This run uses the IHP SG13G2 PDK with a modified .lib file. The gates' delay, capacitance and power values were changed, so the results differ from those of the original IHP SG13G2. The other PDK files (.lef, .gds, wire RC) are unchanged.

### config.mk
export PLATFORM = ihp-sg13g2
export DESIGN_NAME = fetch_unit
export DESIGN_NICKNAME = d
export VERILOG_FILES = /design/src/rtl/fetch_unit.sv
export SDC_FILE = /design/constraint.sdc
export NUM_CORES = 1
export LEC_CHECK = 0
export BUFFER_PORTS_ARGS = -buffer_cell sg13g2_buf_2
export CAP_MARGIN = 20
export CORE_ASPECT_RATIO = 0.7
export CORE_UTILIZATION = 47
export DETAILED_ROUTE_END_ITERATION = 16
export LIB_FILES = /design/modified/sg13g2_stdcell_typ_1p20V_25C.lib
export PLACE_DENSITY_LB_ADDON = 0.2
export SYNTH_ARGS = -nofsm -noshare
export SYNTH_HDL_FRONTEND = slang
export SYNTH_SLANG_ARGS = --single-unit
### constraint.sdc
create_clock -name clk -period 1.8 [get_ports clk]
set_input_delay 0.09 -clock clk [delete_from_list [all_inputs] [get_ports clk]]
set_output_delay 0.09 -clock clk [all_outputs]
set_load 0.01 [all_outputs]
### src/rtl/fetch_unit.sv
// rtl/fetch_unit.sv - instruction fetch: PC, single-outstanding imem handshake, 2-entry {pc,inst} buffer
// Optional decode-starvation counter enabled by defining FETCH_PERF_CNT_EN.
module fetch_unit #(
    parameter int              XLEN     = 32,
    parameter logic [XLEN-1:0] RESET_PC = '0
) (
    input  logic            clk,
    input  logic            reset,
    input  logic            stall_fetch,
    input  logic            redirect_valid,
    input  logic [XLEN-1:0] redirect_pc,
    output logic            imem_req_valid,
    input  logic            imem_req_ready,
    output logic [XLEN-1:0] imem_req_addr,
    input  logic            imem_rsp_valid,
    input  logic [XLEN-1:0] imem_rsp_data,
    output logic            f_valid,
    output logic [XLEN-1:0] f_pc,
    output logic [XLEN-1:0] f_inst
`ifdef FETCH_PERF_CNT_EN
    ,
    output logic [31:0]     perf_fetch_stall_cnt
`endif
);

    typedef enum logic [1:0] {IDLE, WAIT, KILL} state_t;

    state_t          state_q, state_d;
    logic [XLEN-1:0] pc_q, pc_d;
    logic            req_valid_q, req_valid_d;
    logic [1:0]      count_q, count_d, count_tmp;
    logic [XLEN-1:0] e0_pc_q, e0_pc_d, e0_inst_q, e0_inst_d;
    logic [XLEN-1:0] e1_pc_q, e1_pc_d, e1_inst_q, e1_inst_d;
    logic            accept, pop, push;

    assign accept = req_valid_q & imem_req_ready;
    assign pop    = (count_q != 2'd0) & ~stall_fetch;

    always_comb begin
        state_d   = state_q;
        pc_d      = pc_q;
        push      = 1'b0;
        e0_pc_d   = e0_pc_q;
        e0_inst_d = e0_inst_q;
        e1_pc_d   = e1_pc_q;
        e1_inst_d = e1_inst_q;
        count_tmp = count_q;

        case (state_q)
            IDLE: if (accept) state_d = WAIT;
            WAIT: if (imem_rsp_valid) begin
                push    = 1'b1;
                pc_d    = pc_q + XLEN'(4);
                state_d = IDLE;
            end
            KILL: if (imem_rsp_valid) state_d = IDLE;
            default: state_d = IDLE;
        endcase

        // Pop shifts the tail into the head; the push then lands in the first free slot.
        if (pop) begin
            e0_pc_d   = e1_pc_q;
            e0_inst_d = e1_inst_q;
            count_tmp = count_q - 2'd1;
        end
        if (push) begin
            if (count_tmp == 2'd0) begin
                e0_pc_d   = pc_q;
                e0_inst_d = imem_rsp_data;
            end else begin
                e1_pc_d   = pc_q;
                e1_inst_d = imem_rsp_data;
            end
            count_tmp = count_tmp + 2'd1;
        end
        count_d = count_tmp;

        if (redirect_valid) begin
            count_d = 2'd0;
            pc_d    = redirect_pc & ~XLEN'(3);
            if (accept || ((state_q != IDLE) && !imem_rsp_valid))
                state_d = KILL;
            else
                state_d = IDLE;
        end

        // Only request when a response is guaranteed a free slot.
        req_valid_d = (state_d == IDLE) && (count_d < 2'd2);
    end

    always_ff @(posedge clk or negedge reset) begin
        if (!reset) begin
            state_q     <= IDLE;
            pc_q        <= RESET_PC;
            req_valid_q <= 1'b0;
            count_q     <= 2'd0;
            e0_pc_q     <= '0;
            e0_inst_q   <= '0;
            e1_pc_q     <= '0;
            e1_inst_q   <= '0;
        end else begin
            state_q     <= state_d;
            pc_q        <= pc_d;
            req_valid_q <= req_valid_d;
            count_q     <= count_d;
            e0_pc_q     <= e0_pc_d;
            e0_inst_q   <= e0_inst_d;
            e1_pc_q     <= e1_pc_d;
            e1_inst_q   <= e1_inst_d;
        end
    end

    assign imem_req_valid = req_valid_q;
    assign imem_req_addr  = pc_q;
    assign f_valid        = (count_q != 2'd0);
    assign f_pc           = e0_pc_q;
    assign f_inst         = e0_inst_q;

`ifdef FETCH_PERF_CNT_EN
    logic [31:0] perf_q, perf_d;

    always_comb begin
        perf_d = perf_q;
        if (!f_valid && !stall_fetch && (perf_q != 32'hFFFF_FFFF))
            perf_d = perf_q + 32'd1;
    end

    always_ff @(posedge clk or negedge reset) begin
        if (!reset) perf_q <= 32'd0;
        else        perf_q <= perf_d;
    end

    assign perf_fetch_stall_cnt = perf_q;
`endif

endmodule

### ihp-sg13g2_excerpts/config.mk
# From ihp-sg13g2/config.mk (excerpt)
# The design's config.mk overrides what is set with ?=.
export DONT_USE_CELLS += \
sg13g2_lgcp_1 \
sg13g2_sighold \
sg13g2_slgcp_1 \
sg13g2_dfrbp_2
export MIN_ROUTING_LAYER    ?= Metal2
export MAX_ROUTING_LAYER    ?= Metal5
### ihp-sg13g2_excerpts/tech.lef
# From ihp-sg13g2/lef/sg13g2_tech.lef (excerpt)
LAYER Metal2
  TYPE ROUTING ;
  DIRECTION VERTICAL ;
  PITCH 0.48 ;
  WIDTH 0.20 ;
END Metal2
LAYER Metal3
  TYPE ROUTING ;
  DIRECTION HORIZONTAL ;
  PITCH 0.42 ;
  WIDTH 0.20 ;
END Metal3
LAYER Metal4
  TYPE ROUTING ;
  DIRECTION VERTICAL ;
  PITCH 0.48 ;
  WIDTH 0.20 ;
END Metal4
LAYER Metal5
  TYPE ROUTING ;
  DIRECTION HORIZONTAL ;
  PITCH 0.42 ;
  WIDTH 0.20 ;
END Metal5
# From ihp-sg13g2/lef/sg13g2_stdcell.lef (excerpt)
SITE CoreSite
  CLASS CORE ;
  SIZE 0.48 BY 3.78 ;
END CoreSite
### ihp-sg13g2_excerpts/setRC.tcl
# From ihp-sg13g2/setRC.tcl (excerpt)
# Resistance in kohm and capacitance in pF, per um of wire. Final timing uses extracted values instead.
set_layer_rc -layer Metal2 -resistance 2.53519E-03 -capacitance 1.69121E-04
set_layer_rc -layer Metal3 -resistance 1.54329E-03 -capacitance 1.82832E-04
set_layer_rc -layer Metal4 -resistance 6.31424E-04 -capacitance 1.66454E-04
set_layer_rc -layer Metal5 -resistance 6.84051E-04 -capacitance 8.57431E-05
set_wire_rc -signal -resistance 2.07259E-03 -capacitance 1.73072E-04
set_wire_rc -clock -resistance 2.48603E-03 -capacitance 1.44812E-04
### ihp-sg13g2_excerpts/modified/cells.lib
/* modified .lib (not the original values) */
/* An excerpt, not the whole library; the values are the modified ones that the flow read. It holds,
   for a selection of cell families, the type with the most instances after synthesis of run 1. Some
   cells of the worst setup path after layout of run 1 are included. Delay tables are given for some
   arcs of that path, cut to the rows and columns near its slews and loads. Of an arc's conditions,
   only those that set its delay on the path are kept. The other tables are samples, cut to their
   first index points. Other cells, attributes and tables are omitted. */
/* /design/modified/sg13g2_stdcell_typ_1p20V_25C.lib (modified) */
library (sg13g2_stdcell_typ_1p20V_25C) {
  delay_model : table_lookup;
  capacitive_load_unit (1,pf);
  leakage_power_unit : "1pW";
  time_unit : "1ns";
  voltage_unit : "1V";
  nom_voltage : 1.2;
  power_lut_template (POWER_7x7ds1) {
    variable_1 : input_transition_time;
    variable_2 : total_output_net_capacitance;
  }
  lu_table_template (TIMING_DELAY_7x7ds1) {
    variable_1 : input_net_transition;
    variable_2 : total_output_net_capacitance;
  }
  power_lut_template (passive_POWER_7x1ds1) {
    variable_1 : input_transition_time;
  }
  cell (sg13g2_a21oi_1) {
    area : 9.072;
    cell_leakage_power : 138.517;
    pin (Y) {
      direction : "output";
      function : "!((A1*A2)+B1)";
      timing () {
        related_pin : "A1";
        timing_sense : negative_unate;
        timing_type : combinational;
        cell_rise (TIMING_DELAY_7x7ds1) {
          index_1 ("0.0186, 0.0966");
          index_2 ("0.001, 0.0234");
          values ( \
            "0.0422192, 0.160833", \
            "0.065383, 0.190046" \
          );
        }
      }
    }
    pin (A1) {
      direction : "input";
      capacitance : 0.00403865;
      rise_capacitance : 0.00400113;
      fall_capacitance : 0.00407617;
    }
    pin (A2) {
      direction : "input";
      capacitance : 0.00408632;
      rise_capacitance : 0.0041484;
      fall_capacitance : 0.00402423;
    }
    pin (B1) {
      direction : "input";
      capacitance : 0.00385691;
      rise_capacitance : 0.00395139;
      fall_capacitance : 0.00376244;
    }
  }
  cell (sg13g2_and2_1) {
    area : 9.072;
    cell_leakage_power : 126.601;
    pin (X) {
      direction : "output";
      function : "(A*B)";
      timing () {
        related_pin : "A";
        timing_sense : positive_unate;
        timing_type : combinational;
        cell_rise (TIMING_DELAY_7x7ds1) {
          index_1 ("0.0186, 0.0966");
          index_2 ("0.001, 0.0234");
          values ( \
            "0.0556899, 0.113469", \
            "0.0827292, 0.141326" \
          );
        }
      }
    }
    pin (A) {
      direction : "input";
      capacitance : 0.00236458;
      rise_capacitance : 0.00236626;
      fall_capacitance : 0.00236289;
    }
    pin (B) {
      direction : "input";
      capacitance : 0.00235859;
      rise_capacitance : 0.00240823;
      fall_capacitance : 0.00230895;
    }
  }
  cell (sg13g2_buf_1) {
    area : 7.2576;
    cell_leakage_power : 92.6663;
    pin (X) {
      direction : "output";
      function : "A";
      timing () {
        related_pin : "A";
        timing_sense : positive_unate;
        timing_type : combinational;
        cell_fall (TIMING_DELAY_7x7ds1) {
          index_1 ("0.0966, 0.174");
          index_2 ("0.0234, 0.039");
          values ( \
            "0.0895457, 0.111564", \
            "0.102982, 0.125069" \
          );
        }
      }
    }
    pin (A) {
      direction : "input";
      capacitance : 0.00217285;
      rise_capacitance : 0.00220102;
      fall_capacitance : 0.00214469;
    }
  }
  cell (sg13g2_dfrbpq_1) {
    area : 48.9888;
    cell_leakage_power : 689.197;
    pin (Q) {
      direction : "output";
      function : "IQ";
      timing () {
        related_pin : "CLK";
        timing_sense : non_unate;
        timing_type : rising_edge;
        cell_rise (TIMING_DELAY_7x7ds1) {
          index_1 ("0.0186, 0.0966");
          index_2 ("0.001, 0.0234");
          values ( \
            "0.139118, 0.197185", \
            "0.172556, 0.231135" \
          );
        }
      }
    }
    pin (CLK) {
      direction : "input";
      capacitance : 0.00271429;
      rise_capacitance : 0.00290996;
      fall_capacitance : 0.002486;
      internal_power () {
        rise_power (passive_POWER_7x1ds1) {
          index_1 ("0.0186, 0.0966, 0.174");
          values ( \
            "0.0107154, 0.0103407, 0.0103663" \
          );
        }
      }
    }
    pin (D) {
      direction : "input";
      capacitance : 0.00139123;
      rise_capacitance : 0.00138134;
      fall_capacitance : 0.00140113;
    }
    pin (RESET_B) {
      direction : "input";
      capacitance : 0.00498493;
      rise_capacitance : 0.00499466;
      fall_capacitance : 0.00497681;
    }
    ff (IQ,IQN) {
      clear : "RESET_B'";
      clocked_on : "CLK";
      next_state : "D";
    }
  }
  cell (sg13g2_inv_1) {
    area : 5.4432;
    cell_leakage_power : 87.5744;
    pin (Y) {
      direction : "output";
      function : "!(A)";
      timing () {
        related_pin : "A";
        timing_sense : negative_unate;
        timing_type : combinational;
        cell_rise (TIMING_DELAY_7x7ds1) {
          index_1 ("0.0966, 0.174");
          index_2 ("0.001, 0.0234, 0.039, 0.0648");
          values ( \
            "0.0231034, 0.0738798, 0.0999584, 0.141492", \
            "0.0286864, 0.0933974, 0.122517, 0.165853" \
          );
        }
      }
    }
    pin (A) {
      direction : "input";
      capacitance : 0.00346961;
      rise_capacitance : 0.00353223;
      fall_capacitance : 0.00340701;
    }
  }
  cell (sg13g2_mux2_1) {
    area : 18.144;
    cell_leakage_power : 332.558;
    pin (X) {
      direction : "output";
      function : "(!S*A0)+(S*A1)";
      timing () {
        related_pin : "A0";
        timing_sense : positive_unate;
        timing_type : combinational;
        cell_rise (TIMING_DELAY_7x7ds1) {
          index_1 ("0.0186, 0.0966, 0.174");
          index_2 ("0.001, 0.0234, 0.039");
          values ( \
            "0.0715415, 0.135491, 0.175688", \
            "0.103701, 0.167952, 0.208236", \
            "0.125585, 0.190644, 0.231058" \
          );
        }
      }
      internal_power () {
        related_pin : "S";
        rise_power (POWER_7x7ds1) {
          index_1 ("0.0186, 0.0966");
          index_2 ("0.001, 0.0234, 0.039");
          values ( \
            "0.00934907, 0.00974109, 0.00976942", \
            "0.00925499, 0.00962713, 0.00968728" \
          );
        }
      }
    }
    pin (A0) {
      direction : "input";
      capacitance : 0.0030308;
      rise_capacitance : 0.00307708;
      fall_capacitance : 0.00298451;
    }
    pin (A1) {
      direction : "input";
      capacitance : 0.00314422;
      rise_capacitance : 0.00319032;
      fall_capacitance : 0.00309813;
    }
    pin (S) {
      direction : "input";
      capacitance : 0.00550484;
      rise_capacitance : 0.00555528;
      fall_capacitance : 0.00545439;
    }
  }
  cell (sg13g2_nand2_1) {
    area : 7.2576;
    cell_leakage_power : 59.3093;
    pin (Y) {
      direction : "output";
      function : "!(A*B)";
      timing () {
        related_pin : "B";
        timing_sense : negative_unate;
        timing_type : combinational;
        cell_fall (TIMING_DELAY_7x7ds1) {
          index_1 ("0.0186, 0.0966, 0.174");
          index_2 ("0.001, 0.0234");
          values ( \
            "0.0178811, 0.0653693", \
            "0.0304441, 0.0841806", \
            "0.0377253, 0.100143" \
          );
        }
      }
    }
    pin (A) {
      direction : "input";
      capacitance : 0.00360741;
      rise_capacitance : 0.00365955;
      fall_capacitance : 0.00355528;
    }
    pin (B) {
      direction : "input";
      capacitance : 0.00372265;
      rise_capacitance : 0.00387004;
      fall_capacitance : 0.00357525;
    }
  }
  cell (sg13g2_nor2b_1) {
    area : 9.072;
    cell_leakage_power : 132.863;
    pin (Y) {
      direction : "output";
      function : "!(A+!B_N)";
      timing () {
        related_pin : "A";
        timing_sense : negative_unate;
        timing_type : combinational;
        cell_rise (TIMING_DELAY_7x7ds1) {
          index_1 ("0.0186, 0.0966");
          index_2 ("0.001, 0.0234");
          values ( \
            "0.0250786, 0.119342", \
            "0.0413604, 0.144386" \
          );
        }
      }
    }
    pin (A) {
      direction : "input";
      capacitance : 0.00298195;
      rise_capacitance : 0.00305733;
      fall_capacitance : 0.00290657;
    }
    pin (B_N) {
      direction : "input";
      capacitance : 0.00231125;
      rise_capacitance : 0.00234205;
      fall_capacitance : 0.00228045;
    }
  }
  cell (sg13g2_o21ai_1) {
    area : 9.072;
    cell_leakage_power : 168.431;
    pin (Y) {
      direction : "output";
      function : "!((A1+A2)*B1)";
      timing () {
        related_pin : "B1";
        timing_sense : negative_unate;
        timing_type : combinational;
        when : "(!A1 * A2)";
        cell_rise (TIMING_DELAY_7x7ds1) {
          index_1 ("0.0186, 0.0966");
          index_2 ("0.001, 0.0234, 0.039");
          values ( \
            "0.0146783, 0.0581633, 0.0874446", \
            "0.0279955, 0.0824634, 0.112381" \
          );
        }
      }
      internal_power () {
        related_pin : "B1";
        rise_power (POWER_7x7ds1) {
          index_1 ("0.0186, 0.0966");
          index_2 ("0.001, 0.0234, 0.039");
          values ( \
            "0.00243386, 0.00317192, 0.00316097", \
            "0.00221345, 0.00283272, 0.00288872" \
          );
        }
      }
    }
    pin (A1) {
      direction : "input";
      capacitance : 0.00370871;
      rise_capacitance : 0.0038106;
      fall_capacitance : 0.00360681;
    }
    pin (A2) {
      direction : "input";
      capacitance : 0.00367466;
      rise_capacitance : 0.00388029;
      fall_capacitance : 0.00346903;
    }
    pin (B1) {
      direction : "input";
      capacitance : 0.00353059;
      rise_capacitance : 0.00362958;
      fall_capacitance : 0.0034316;
    }
  }
  cell (sg13g2_or2_1) {
    area : 9.072;
    cell_leakage_power : 179.236;
    pin (X) {
      direction : "output";
      function : "(A+B)";
      timing () {
        related_pin : "A";
        timing_sense : positive_unate;
        timing_type : combinational;
        cell_rise (TIMING_DELAY_7x7ds1) {
          index_1 ("0.0186, 0.0966, 0.174");
          index_2 ("0.001, 0.0234");
          values ( \
            "0.0332564, 0.0721812", \
            "0.0551829, 0.0944165", \
            "0.0693232, 0.10907" \
          );
        }
      }
    }
    pin (A) {
      direction : "input";
      capacitance : 0.00308594;
      rise_capacitance : 0.00307413;
      fall_capacitance : 0.00309774;
    }
    pin (B) {
      direction : "input";
      capacitance : 0.0028714;
      rise_capacitance : 0.0029362;
      fall_capacitance : 0.00280659;
    }
  }
  cell (sg13g2_tielo) {
    area : 7.2576;
    cell_leakage_power : 45.1214;
    pin (L_LO) {
      direction : "output";
      function : "0";
    }
  }
  cell (sg13g2_xor2_1) {
    area : 14.5152;
    cell_leakage_power : 264.288;
    pin (X) {
      direction : "output";
      function : "(A^B)";
      timing () {
        related_pin : "A";
        timing_sense : non_unate;
        timing_type : combinational;
        cell_rise (TIMING_DELAY_7x7ds1) {
          index_1 ("0.0186, 0.0966, 0.174");
          index_2 ("0.001, 0.0234, 0.039");
          values ( \
            "0.0510918, 0.16588, 0.244499", \
            "0.0759855, 0.194677, 0.273551", \
            "0.0912195, 0.218918, 0.298453" \
          );
        }
      }
    }
    pin (A) {
      direction : "input";
      capacitance : 0.00775611;
      rise_capacitance : 0.00784843;
      fall_capacitance : 0.00766379;
    }
    pin (B) {
      direction : "input";
      capacitance : 0.00693307;
      rise_capacitance : 0.00704264;
      fall_capacitance : 0.00682351;
    }
  }
}
(results with the modified .lib)
# Word-level counts from Yosys, hierarchy flattened
# Cells that the tools add are included.
# word_totals
reg_bits	165
latch_bits	0
ramBits	0
mem_bits_ro	0
inputBits	70
output_inout_bits	98
word_cells	51
mem_count	0
# classes
addsub	3
n_mul	0
n_div	0
order_cmp	1
eq_ne	2
n_shift	0
mux	19
bitwise_logic	4
reduce_logical	14
# op_table
op	count
$mux 32	9
$add 32x3->32 const B	1
$mux 2	7
$reduce_bool 2->1	4
$logic_not 2->1	3
$pmux 2 s2	1
$reduce_and 2->1	2
$add 2x1->2 const B	1
$and 1x1->1	2
$eq 2x1->1 const B	1
$eq 2x2->1 const B	1
$logic_and 1x1->1	2
$lt 2x2->1 const B	1
$mux 1	2
$not 1->1	2
$reduce_or 2->1	1
$sub 2x1->2 const B	1
$logic_not 1->1	1
$logic_or 1x1->1	1

# Longest topological paths before layout
# Gate-level depths: netlist of run 1.
# depth
word_depth	8
ltp_mapped	9
mapped_depth_nobuf	5

# Worst setup path before layout of run 1
# OpenSTA, ideal clock, no wires.
# synth_timing
path_kind	register to register
startpoint	register pc_q[7] (netlist: imem_req_addr[7])
endpoint	register pc_q[29] (netlist: imem_req_addr[29])
setup_time_ps	105
t_arrival_ps	868
t_required_ps	1695
setup_slack_ps	827
stages_incl_launch_ff	8
n_path_buf	2
period_less_slack_ps	973
path_cell_list	dfrbpq_1 buf_8 nand3_1 nor4_2 and4_1 buf_4 mux2_1 a21o_1
# synth_between
elab_chain_cells	4
# synth_rtl
element	line	source
start: declaration	29	logic [XLEN-1:0] pc_q, pc_d;
start signal: assignment	103	pc_q <= pc_d;
$add 32x3->32	53	pc_d = pc_q + XLEN'(4);
$mux 32	51	WAIT: if (imem_rsp_valid) begin
$mux 32	49	case (state_q)
$mux 32	78	if (redirect_valid) begin
# No other way between the ends. The select of a mux whose other input is x is not followed.
# A chain may end at the register's enable or synchronous reset.

# Worst setup path in the final report of run 1
# layout_timing
startpoint	register state_q[0]
endpoint	register e0_inst_q[11] (netlist: f_inst[11])
# layout_between
elab_chain_cells	3
# layout_rtl
element	line	source
start: declaration	28	state_t state_q, state_d;
start signal: assignment	102	state_q <= state_d;
$eq 2x1->1	49	
$mux 1	49	
$mux 32	66	if (push) begin
end signal: assignment	107	e0_inst_q <= e0_inst_d;
end: declaration	32	logic [XLEN-1:0] e0_pc_q, e0_pc_d, e0_inst_q, e0_inst_d;
# No other way between the ends.

# Cells and area after synthesis of run 1, for the excerpt's cell types
# synth_cells_by_type
cell	count	total_area_um2
dfrbpq_1	161	7887.2
nand2_1	96	696.7
o21ai_1	89	807.4
mux2_1	68	1233.8
a21oi_1	64	580.6
nor2b_1	62	562.5
buf_1	42	304.8
xor2_1	21	304.8
and2_1	8	72.6
inv_1	6	32.7
or2_1	1	9.1
tielo	1	7.3
types not in the excerpt (17)	101	1103.2
all cells	720	13602.6

# Slew, load and delay along the final worst setup path of run 1
# Loads are pin plus wire capacitance. Wire resistance can move a delay away from a plain table lookup.
# layout_path_start
path_kind	register to register
launch_clock_arrival_ns	0.2136
# layout_path_arcs
cell	pins	edge_in_out	wire_delay_in_ns	in_slew_ns	load_cap_pF	arc_delay_ns
dfrbpq_1	CLK->Q	rise->rise	0.0000	0.0152	0.0230	0.1945
nand3b_1	B->Y	rise->fall	0.0003	0.0887	0.0285	0.1286
buf_1	A->X	fall->fall	0.0007	0.1290	0.0347	0.1104
nand2b_1	A_N->Y	fall->fall	0.0003	0.0716	0.0348	0.1158
inv_1	A->Y	fall->rise	0.0007	0.1056	0.0390	0.1021
buf_1	A->X	rise->rise	0.0010	0.0967	0.0346	0.1136
buf_1	A->X	rise->rise	0.0004	0.0924	0.0367	0.1160
buf_1	A->X	rise->rise	0.0007	0.0978	0.0356	0.1155
nand2_1	B->Y	rise->fall	0.0001	0.0948	0.0049	0.0394
o21ai_1	B1->Y	fall->rise	0.0000	0.0235	0.0076	0.0285
# layout_path_end
t_arrival_ns	1.2821
t_required_ns	1.9010
setup_slack_ns	0.6189

(results with the modified .lib)
==> impl_results.md, run 1 <==
- Clock transition at path regs: 20 ps
- Area of the mapped netlist: about 0.014 mm²
- Setup Total Neg Slack: 0 ps
- Synth Register Bits: 161
- Warnings from Yosys: 1
- CTS Root Cell: buf_8
- Clock sinks: roughly 160
- DR WL/cell: about 28 µm
- Final Slew Violations: 0
- Worst path slowest cell: dfrbpq_1
- Residual DRC: 0
- Critical Path Start Type: flip-flop
- RSZ-0062 raised after global routing: false
- Number of max-cap violations: 0
- H-tree levels: 5
- Final ANT Viol Nets: 0
- Max IR drop VDD: between 0.02 and 0.025 V
- Initial DRC Count: 227
- Wirelength, routed: approximately 29000 µm
- Detailed Place HPWL: 21200 µm
- Pwr Density: approximately 760 mW/mm²
- Internal: 11.0 mW
- Die area: 0.0423 mm²
- Mean Syn Cell Area: between 15 and 20 µm²
- Via count: 6112
- CTS tree: built
- Share of cells above drive strength 1: between 20% and 30%
- Core Box Area: approximately 0.028 mm²
- Mapped Cells: 720
- # setup viols final: 0
- Hold_sp: redirect_valid
- Crit-path max cell delay: 190 ps
- Initial Util: 47.9%
- Gate power share: 16.2%
- Hold WS: 12.4 ps
- Fin crit share: 65.6%
- IO Pins: approximately 170
- Netlist cell types: 29
- RD Place Congestion: between 0.5 and 0.6
- Area grow syn2layout: 29.8%
- Setup crit start: state_q[0]
- CP most frequent cell: buf_1
- Vias in the first global route: 6492
- Reg-to-Reg Start: state_q[0]
- Fmax: 847 MHz
- DR vias/cell: between 6 and 7
- Die X: 238 µm
- Clock latency on the worst-skew pair: roughly 220 ps
- Worst Hold Class: in2reg
- Final hold vios: 0
- WP data required: 1900 ps
- Sequential share of power: 45.2%
- First-pass GRT wire length: 44800 µm
- Most frequent cells in the layout: buf_2, dfrbpq_1, nand2_1
- CP Class: reg2reg
- Commonest non-fill, non-tap cell in the layout: buf_2
- # Taps: 0
- Max Root-Sink Buffers: 3
- Initial antenna violation count: 0
- CP endpoint kind: flip-flop
- Pin count of the biggest net entering global routing: 17
- CTS buffer count: 49
- Max-fanout violation count: 1
- Peak fanout along the critical path: 7
- Switch share: 17.7%
- Switching power: 2.36 mW
- Post-synthesis sequential area ratio: slightly below 60%
- Ant. Diodes: 0
- Clock Power Share: roughly two fifths
- Final net count: 1086
- Status: finished with violations
- Critical path arrival: 1280 ps
- GRT Total Usage: 9.02%
- Port Buffers: 163
- Post-CTS Resized: 0
- Worst rel slew slack: 85.3%
- GR Overflow Total: 0
- Clock period minus worst slack: 1180 ps
- Final Skew: a little under 7 ps
- Die Ht: 177 µm
- Slew @ Worst Pin: 368 ps
- Failing checks: fanout limit
- Num rows: 37
- Crit-path cells: nand3b_1 > buf_1 > nand2b_1 > inv_1 > buf_1 > buf_1 > buf_1 > nand2_1 > o21ai_1
- Leakage: 709 nW
- TritonRoute pass-1 iters: 4
==> Yosys cell counts <==
library cell  count  share of area (%)
nand4_1          17                1.4
nand2_1          96                5.1
nor2b_1          62                4.1
and2_1            8               0.53
mux2_1           68                9.1
buf_8             2               0.35
and4_1            2               0.21
dfrbpq_1        161                 58
o21ai_1          89                5.9
nor3_1            8               0.53
or2_1             1              0.067
nand2b_1          2               0.13
nor2_1            8               0.43
tielo             1              0.053
nand3b_1          3               0.28
nor4_2            2               0.32
a21oi_1          64                4.3
nor2_2            1              0.080
nor4_1            2               0.16
nor3_2            1               0.12
inv_1             6               0.24
nand3_1          12               0.80
a21o_1            1              0.093
xnor2_1           7               0.75
buf_1            42                2.2
xor2_1           21                2.2
and3_1            5               0.47
buf_4             4               0.43
buf_2            24                1.6
==> per-layer routing <==
layer   track usage, %  vias up  routed length [µm]
Metal4               0        0                 266
Metal5               0        -                   0
Metal3            14.2       72               12600
Metal2            22.9     2870               15800
Metal1               -     3170                   -
==> final timing paths <==
path | end | slack, ps | cells past startpoint
min in group asynchronous | e1_inst_q[24] | 240 | 2
max in group asynchronous | imem_req_addr[22] | 1000 | 6
worst max-delay path | f_inst[11] | 620 | 9
worst min register to register | f_pc[0] | 230 | 1
worst max register to register | f_inst[11] | 620 | 9
worst min-delay path | count_q[0] | 10 | 2
==> registers in the layout, indices dropped and copies added, names as in the netlist <==
signal,count
e1_inst_q,32
f_inst,32
f_pc,32
e1_pc_q,30
imem_req_addr,30
count_q,2
state_q,2
imem_req_valid,1
==> worst max-delay path, delay by kind of cell (launching register included) <==
kind,cells,cell delay (ps)
flip-flops,1,190
AO/OA/AOI/OAI,1,30
buffers and inverters,5,560
AND/OR/NAND/NOR,3,290
==> kinds of logic (layout without fill, tap and decap cells) <==
| family | Yosys count | count (layout) | synth area share, % |
|---|---|---|---|
| AOI/OAI and AO/OA | 154 | 154 | 10.3 |
| and+or+nand+nor | 230 | 230 | 14.8 |
| other | 1 | 2 | 0.0534 |
| xor gates and xnor gates | 28 | 28 | 2.99 |
| DFF | 161 | 161 | 58.0 |
| muxes | 68 | 68 | 9.07 |
| buffers and inverters | 78 | 372 | 4.86 |
==> through the flow <==
stage,power [mW],setup WS (ps),area (µm²),std cells,utilization (%)
floorplan,7.03,827,13600,721,-
CTS,13.4,592,17600,1014,62.1
global route,13.8,494,17700,1015,62.2
global placement,8.03,640,15100,903,53.3
finish,13.4,619,17700,1015,62.2
detailed placement,8.09,603,15100,903,53.3
==> layout make-up <==
type	count	area, µm²
clock buffer	50	1510
inverter	6	32.7
sequential	161	7890
tie	2	14.5
multi-input combinational	480	5050
fill	1383	10700
timing repair buffer	316	3160
==> power groups by stage <==
stage | clock [mW] | sequential [mW] | combinational [mW]
final | 5.16 | 6.04 | 2.16
after global placement | 0 | 6.04 | 2.00
after global routing | 5.36 | 6.11 | 2.35
after detailed placement | 0 | 6.06 | 2.04
after floorplan | 0 | 6.09 | 0.939
after CTS | 5.19 | 6.04 | 2.17
==> what timing repair did <==
action,4_1_cts,5_1_grt
setup buffers,0,0
setup endpoints to repair,0,0
hold buffers,61,1
hold endpoints to repair,60,2
(Power assumes the default switching activity.)
==> run 2: changes to the inputs <==
--- a/config.mk
+++ b/config.mk
@@ -5,6 +5,7 @@
 export SDC_FILE = /design/constraint.sdc
 export NUM_CORES = 1
 export LEC_CHECK = 0
+export ABC_AREA = 1
 export BUFFER_PORTS_ARGS = -buffer_cell sg13g2_buf_2
 export CAP_MARGIN = 20
 export CORE_ASPECT_RATIO = 0.7
==> constraint.sdc (replaced) <==
create_clock -name clk -period 1 [get_ports clk]
set_input_delay 0.05 -clock clk [delete_from_list [all_inputs] [get_ports clk]]
set_output_delay 0.05 -clock clk [all_outputs]
set_load 0.01 [all_outputs]
(results with the modified .lib)
==> run 2 against run 1 <==
Against the previous run:
- the flow finishes with violations (fanout limit, setup timing)
- cell count grew 21%
- clock skew decreased by 3.1 ps
- via count increased by 18%
- non-clock buffer count up 107
- wire length grew 16%
==> impl_results.md, run 2 <==
- Warnings from Yosys: 1
- Clock sinks: 161
- Slew @ Worst Pin: 174 ps
- CP Class: reg2reg
- Top cells by area, synth: dfrbpq_1, nand3_1, nand2_1
- Wirelength, routed: 33300 µm
- Max-fanout violation count: 1
- Synth Flop Type: dfrbpq_1
- Clock period minus worst slack: 1270 ps
- Netlist cell types: 24
- Setup Total Neg Slack: -1950 ps
- Final hold vios: 0
- Final net count: 1302
- Final Slew Violations: 0
- CTS tree: built
- Max Root-Sink Buffers: 3
- Hold WS: between 20 and 25 ps
- CP endpoint kind: flip-flop
- Post-synthesis sequential area ratio: 57.0%
- Max IR drop VDD: around 0.021 V
- CP Buf/Inv Count: 2
- Final Skew: 3.86 ps
- Pwr Total: 24.2 mW
- Status: finished with violations
- Num rows: 37
- Critical Path Start Type: flip-flop
- Synth area leader: dfrbpq_1
- Pin count of the biggest net entering global routing: 17
- Dominant cell by count in the synthesized netlist: nand3_1
- Share of cells above drive strength 1: 20.7%
- Final ANT Viol Nets: 0
- Core Box Area: 0.0286 mm²
- CTS buffer count: 49
- First-pass GRT wire length: 52800 µm
- Fmax: 786 MHz
- Crit-path max cell delay: 170 ps
- CP delay by family, top: simple AND/OR/NAND/NOR gates
- Fin crit share: 127%
- Failing checks: fanout limit, setup timing
- Mapped Cells: roughly 830
- Dpl cell area: 0.0162 mm²
- CTS Root Cell: buf_8
- Worst path slowest cell: dfrbpq_2
- Die area: 0.0429 mm²
- Crit-path cells: nand2_2 > inv_4 > nand4_1 > nor2_2 > nand4_1 > nor2_2 > nand4_1 > nor2_2 > nand4_1 > nor2_2 > nand4_1 > buf_4 > nor2_2 > nand4_1 > nor2_2 > nand2_1 > nand2_1 > nand3_1 > nand3_1
- Vias in the first global route: 7861
- H-tree levels: 5
- Clock transition at path regs: 20 ps
- Number of max-cap violations: 0
- WP data required: around 1100 ps
- Mean Syn Cell Area: 16.8 µm²
- Non-Filler Instances: 1232
- Die X: about 240 µm
- # setup viols final: 12
- Initial Util: 48.4%
- Die Ht: 179 µm
- GRT Total Usage: 10.5%
- Pwr Density: 1280 mW/mm²
- Critical path arrival: 1380 ps
- Synth Register Bits: 161
- GR Overflow Total: 0
- Area grow syn2layout: 36.2%
- Ant. Diodes: 0
- R2r setup slk: -270 ps
- Clock latency on the worst-skew pair: 210 ps
- Top cell type's share of synthesized area: 57.0%
- Inst Count DP: 1105
- Final Cell Area: 0.0188 mm²
- Initial antenna violation count: 0
- Residual DRC: 0
- Detailed Place HPWL: 25000 µm
- # Taps: 0
- Worst Hold Class: in2async
- Worst rel slew slack: 93.0%
- RSZ-0062 raised after global routing: true
- IO Pins: approximately 170
- Most frequent cells after synthesis: nand3_1, dfrbpq_1, nand2_1
- Leakage: 639 nW
- Peak fanout along the critical path: 3
- Commonest non-fill, non-tap cell in the layout: nand3_1
- Worst Slack Setup Final: -272 ps
- RD Place Congestion: 0.525
- TritonRoute pass-1 iters: 5
- Port Buffers: 163
- DR WL/cell: 27.0 µm
- Area of the mapped netlist: 0.0138 mm²
- Via count: approximately 7200
- DR vias/cell: 5.87
- Most frequent cells in the layout: nand3_1, buf_2, buf_1
- Initial DRC Count: 297
==> run 2: logic make-up after synthesis <==
| logic type | count (synthesis) | share of synthesized area [%] |
|---|---|---|
| other cells | 1 | 0.0525 |
| compound gates | 48 | 3.33 |
| mux | 32 | 4.20 |
| flops | 161 | 57.0 |
| xor+xnor | 2 | 0.210 |
| buf+inv | 118 | 6.24 |
| simple gates | 463 | 29.0 |
==> run 2: repair_timing <==
action,4_1_cts,5_1_grt
pin swaps,2,5
endpoints found under the setup margin,12,15
setup buffers,18,9
endpoints found under the hold margin,88,0
hold buffers,63,0
resized for setup,2,4
==> run 2: worst register-to-register path: cells and delay by family, from the launching register on <==
kind	cells	stage delay (ps)
flops	1	170
buf+inv	2	70
simple gates	17	930
==> run 2: power breakdown <==
group / internal (mW) / switching (mW)
Clock: 7.23 / 2.10
Sequential: 10.4 / 0.591
Combinational: 2.23 / 1.65
Total: 19.9 / 4.34
==> run 2: metrics by stage <==
stage               utilization, %  worst slack (ps)
floorplan                        -              -278
global placement              56.6              -205
detailed placement            56.6              -280
CTS                           66.0              -241
global route                  65.9              -384
finish                        65.9              -272
==> run 2: routing by layer <==
metal   track usage, %  vias to the layer above  routed length, µm
Metal5               0                        -                  9
Metal1               -                     3778                  -
Metal2            25.2                     3329              17100
Metal4           0.126                        2                634
Metal3            17.7                      127              15600
==> run 2: cell type report <==
type / count / area (µm²)
Fill cell: 1459 / 9750
Sequential cell: 161 / 7890
Multi-Input combinational cell: 545 / 5090
Timing Repair Buffer: 423 / 4050
Clock buffer: 51 / 1520
Inverter: 50 / 278
Tie cell: 2 / 14.5
==> run 2: path summary, 6_finish.rpt <==
kind                                       start                 to  cells past startpoint
worst max-delay path            imem_req_addr[3]  imem_req_addr[30]                     19
max in group asynchronous                  reset           f_pc[26]                      4
worst min-delay path                       reset           f_pc[31]                      1
min in group clk                  imem_rsp_valid         state_q[1]                      3
worst max register to register  imem_req_addr[3]  imem_req_addr[30]                     19
worst min register to register       e1_pc_q[12]        e1_pc_q[12]                      2
==> run 3: changes to the inputs <==
--- a/config.mk
+++ b/config.mk
@@ -12,7 +12,7 @@
 export CORE_UTILIZATION = 47
 export DETAILED_ROUTE_END_ITERATION = 16
 export LIB_FILES = /design/modified/sg13g2_stdcell_typ_1p20V_25C.lib
-export PLACE_DENSITY_LB_ADDON = 0.2
+export PLACE_DENSITY = 0.74
 export SYNTH_ARGS = -nofsm -noshare
 export SYNTH_HDL_FRONTEND = slang
 export SYNTH_SLANG_ARGS = --single-unit
(results with the modified .lib)
==> run 3 against run 2 <==
Against the previous run:
- the run still ends with fanout limit, setup timing unresolved
- critical path depth did not move
- register-to-register slack barely moved
- via count rose by 1.2%
- critical path type unchanged
- critical endpoint unchanged
==> impl_results.md, run 3 (same netlist as run 2, synthesis figures left out) <==
- Max Root-Sink Buffers: 3
- FF/Latch Area: about 0.0079 mm²
- Final net count: 1302
- Peak fanout along the critical path: 3
- CTS buffer count: 49
- Worst rel slew slack: 93.9%
- Max IR drop VDD: 0.0310 V
- Wirelength, routed: ~33000 µm
- Commonest non-fill, non-tap cell in the layout: nand3_1
- Die X: 240 µm
- Final Slew Violations: 0
- Share of cells above drive strength 1: 21.7%
- GR Overflow Total: 0
- Port Buffers: between 150 and 200
- CTS tree: built
- # setup viols final: 13
- Via count: around 7300
- Final hold vios: 0
- H-tree levels: 5
- CP Class: reg2reg
- Clock sinks: 161
- Critical path arrival: 1400 ps
- Gate power share: 16.1%
- Fmax: 777 MHz
- CP endpoint kind: flip-flop
- Core Util, Final: approximately two thirds
- Initial Util: 48.4%
- Die area: 0.0429 mm²
- First-pass GRT wire length: ~52000 µm
- Clock latency on the worst-skew pair: 210 ps
- Vias in the first global route: approximately 7600
- Pwr Total: 24.2 mW
- WP data required: 1110 ps
- Failing checks: fanout limit, setup timing
- Crit-path max cell delay: around 170 ps
- RD Place Congestion: 0.519
- RSZ-0062 raised after global routing: true
- Slew @ Worst Pin: approximately 150 ps
- DR WL/cell: 27.0 µm
- Area grow syn2layout: 36.8%
- Number of max-cap violations: 0
- Residual DRC: 0
- Crit-path cells: nand2_2 > inv_4 > nand4_1 > nor2_2 > nand4_1 > nor2_2 > nand4_1 > nor2_2 > nand4_1 > nor2_2 > nand4_1 > buf_4 > nor2_2 > nand4_1 > nor2_2 > nand2_2 > nand2_2 > nand3_1 > nand3_1
- Clock Power Share: a little under two fifths
- Final ANT Viol Nets: 0
- Critical Path Start Type: flip-flop
- Final Skew: between 3 and 4 ps
- Sequential share of power: 45.5%
- TritonRoute pass-1 iters: 4
- Most frequent cells in the layout: nand3_1, buf_2, buf_1
- IO Pins: around 170
- Detailed Place HPWL: 25000 µm
- DP Worst Slack: -290 ps
- Num rows: 37
- Worst Hold Class: in2reg
- Initial antenna violation count: 0
- Worst path slowest cell: dfrbpq_2
- Ant. Diodes: 0
- Core Box Area: 0.0286 mm²
- Internal: 19.9 mW
- Fin crit share: 129%
- Worst Slack Setup Final: -287 ps
- # Taps: 0
- CTS Root Cell: buf_8
- Status: finished with violations
- GRT Total Usage: between 10% and 20%
- Switch share: 17.9%
- Leakage: 639 nW
- Max-fanout violation count: 1
- Clock transition at path regs: 20 ps
- Clock period minus worst slack: 1290 ps
- Pin count of the biggest net entering global routing: 17
- Switching power: 4.33 mW
- Area of the multi-input gates: 0.00512 mm²
- Initial DRC Count: 443
- Fill count: 1425
- Die Ht: roughly 180 µm
- Pwr Density: 1280 mW/mm²
- DR vias/cell: 5.95
run 3: metal layers:
metal / routed length [µm] / vias up / GRT usage, %
Metal2: 17600 / 3353 / 25.7
Metal4: 897 / 2 / 0.326
Metal1: - / 3796 / -
Metal3: 14800 / 174 / 16.7
Metal5: 3 / - / 0
run 3: layout make-up:
| cell class | instances | area share, % |
|---|---|---|
| Multi-Input combinational cell | 545 | 27.1 |
| Tie cell | 2 | 0.0767 |
| Clock buffer | 51 | 8.03 |
| Inverter | 50 | 1.49 |
| Sequential cell | 161 | 41.7 |
| Timing Repair Buffer | 423 | 21.7 |
run 3: power by group through the flow:
stage | registers (mW) | logic (mW) | clock network (mW)
global placement | 11.0 | 3.64 | 0
detailed placement | 11.0 | 3.68 | 0
finish | 11.0 | 3.90 | 9.30
floorplan | 11.2 | 1.35 | 0
CTS | 11.0 | 3.93 | 9.33
global route | 11.1 | 4.24 | 9.65
run 3: critical path: cells and delay by family (launching register included):
family                 cells  cell delay (ps)
buffers and inverters      2               80
flip-flops                 1              170
AND/OR/NAND/NOR           17              930
run 3: per-stage QoR:
stage	TNS (ps)	hold slack [ps]	instance area, µm²	std cells
floorplan	-1850	117	13800	826
global placement	-1480	168	16100	1094
detailed placement	-1920	173	16100	1094
CTS	-2320	19.3	19000	1245
global route	-3660	16.1	18900	1232
finish	-2190	32.8	18900	1232
run 3: worst paths after layout:
path | startpoint | endpoint | slack [ps] | cells past startpoint
min in group asynchronous | reset | e1_pc_q[21] | 100 | 2
min | imem_rsp_valid | state_q[1] | 30 | 3
max in group asynchronous | reset | e1_inst_q[28] | 620 | 4
min reg2reg | e1_pc_q[10] | e1_pc_q[10] | 220 | 2
max reg2reg | imem_req_addr[3] | imem_req_addr[30] | -290 | 19
max | imem_req_addr[3] | imem_req_addr[30] | -290 | 19
run 3: repair_timing:
action	4_1_cts	5_1_grt
gates resized for setup	6	16
setup endpoints to repair	11	24
setup buffers	36	9
pin swaps	2	3
hold buffers	64	0
hold endpoints to repair	90	0
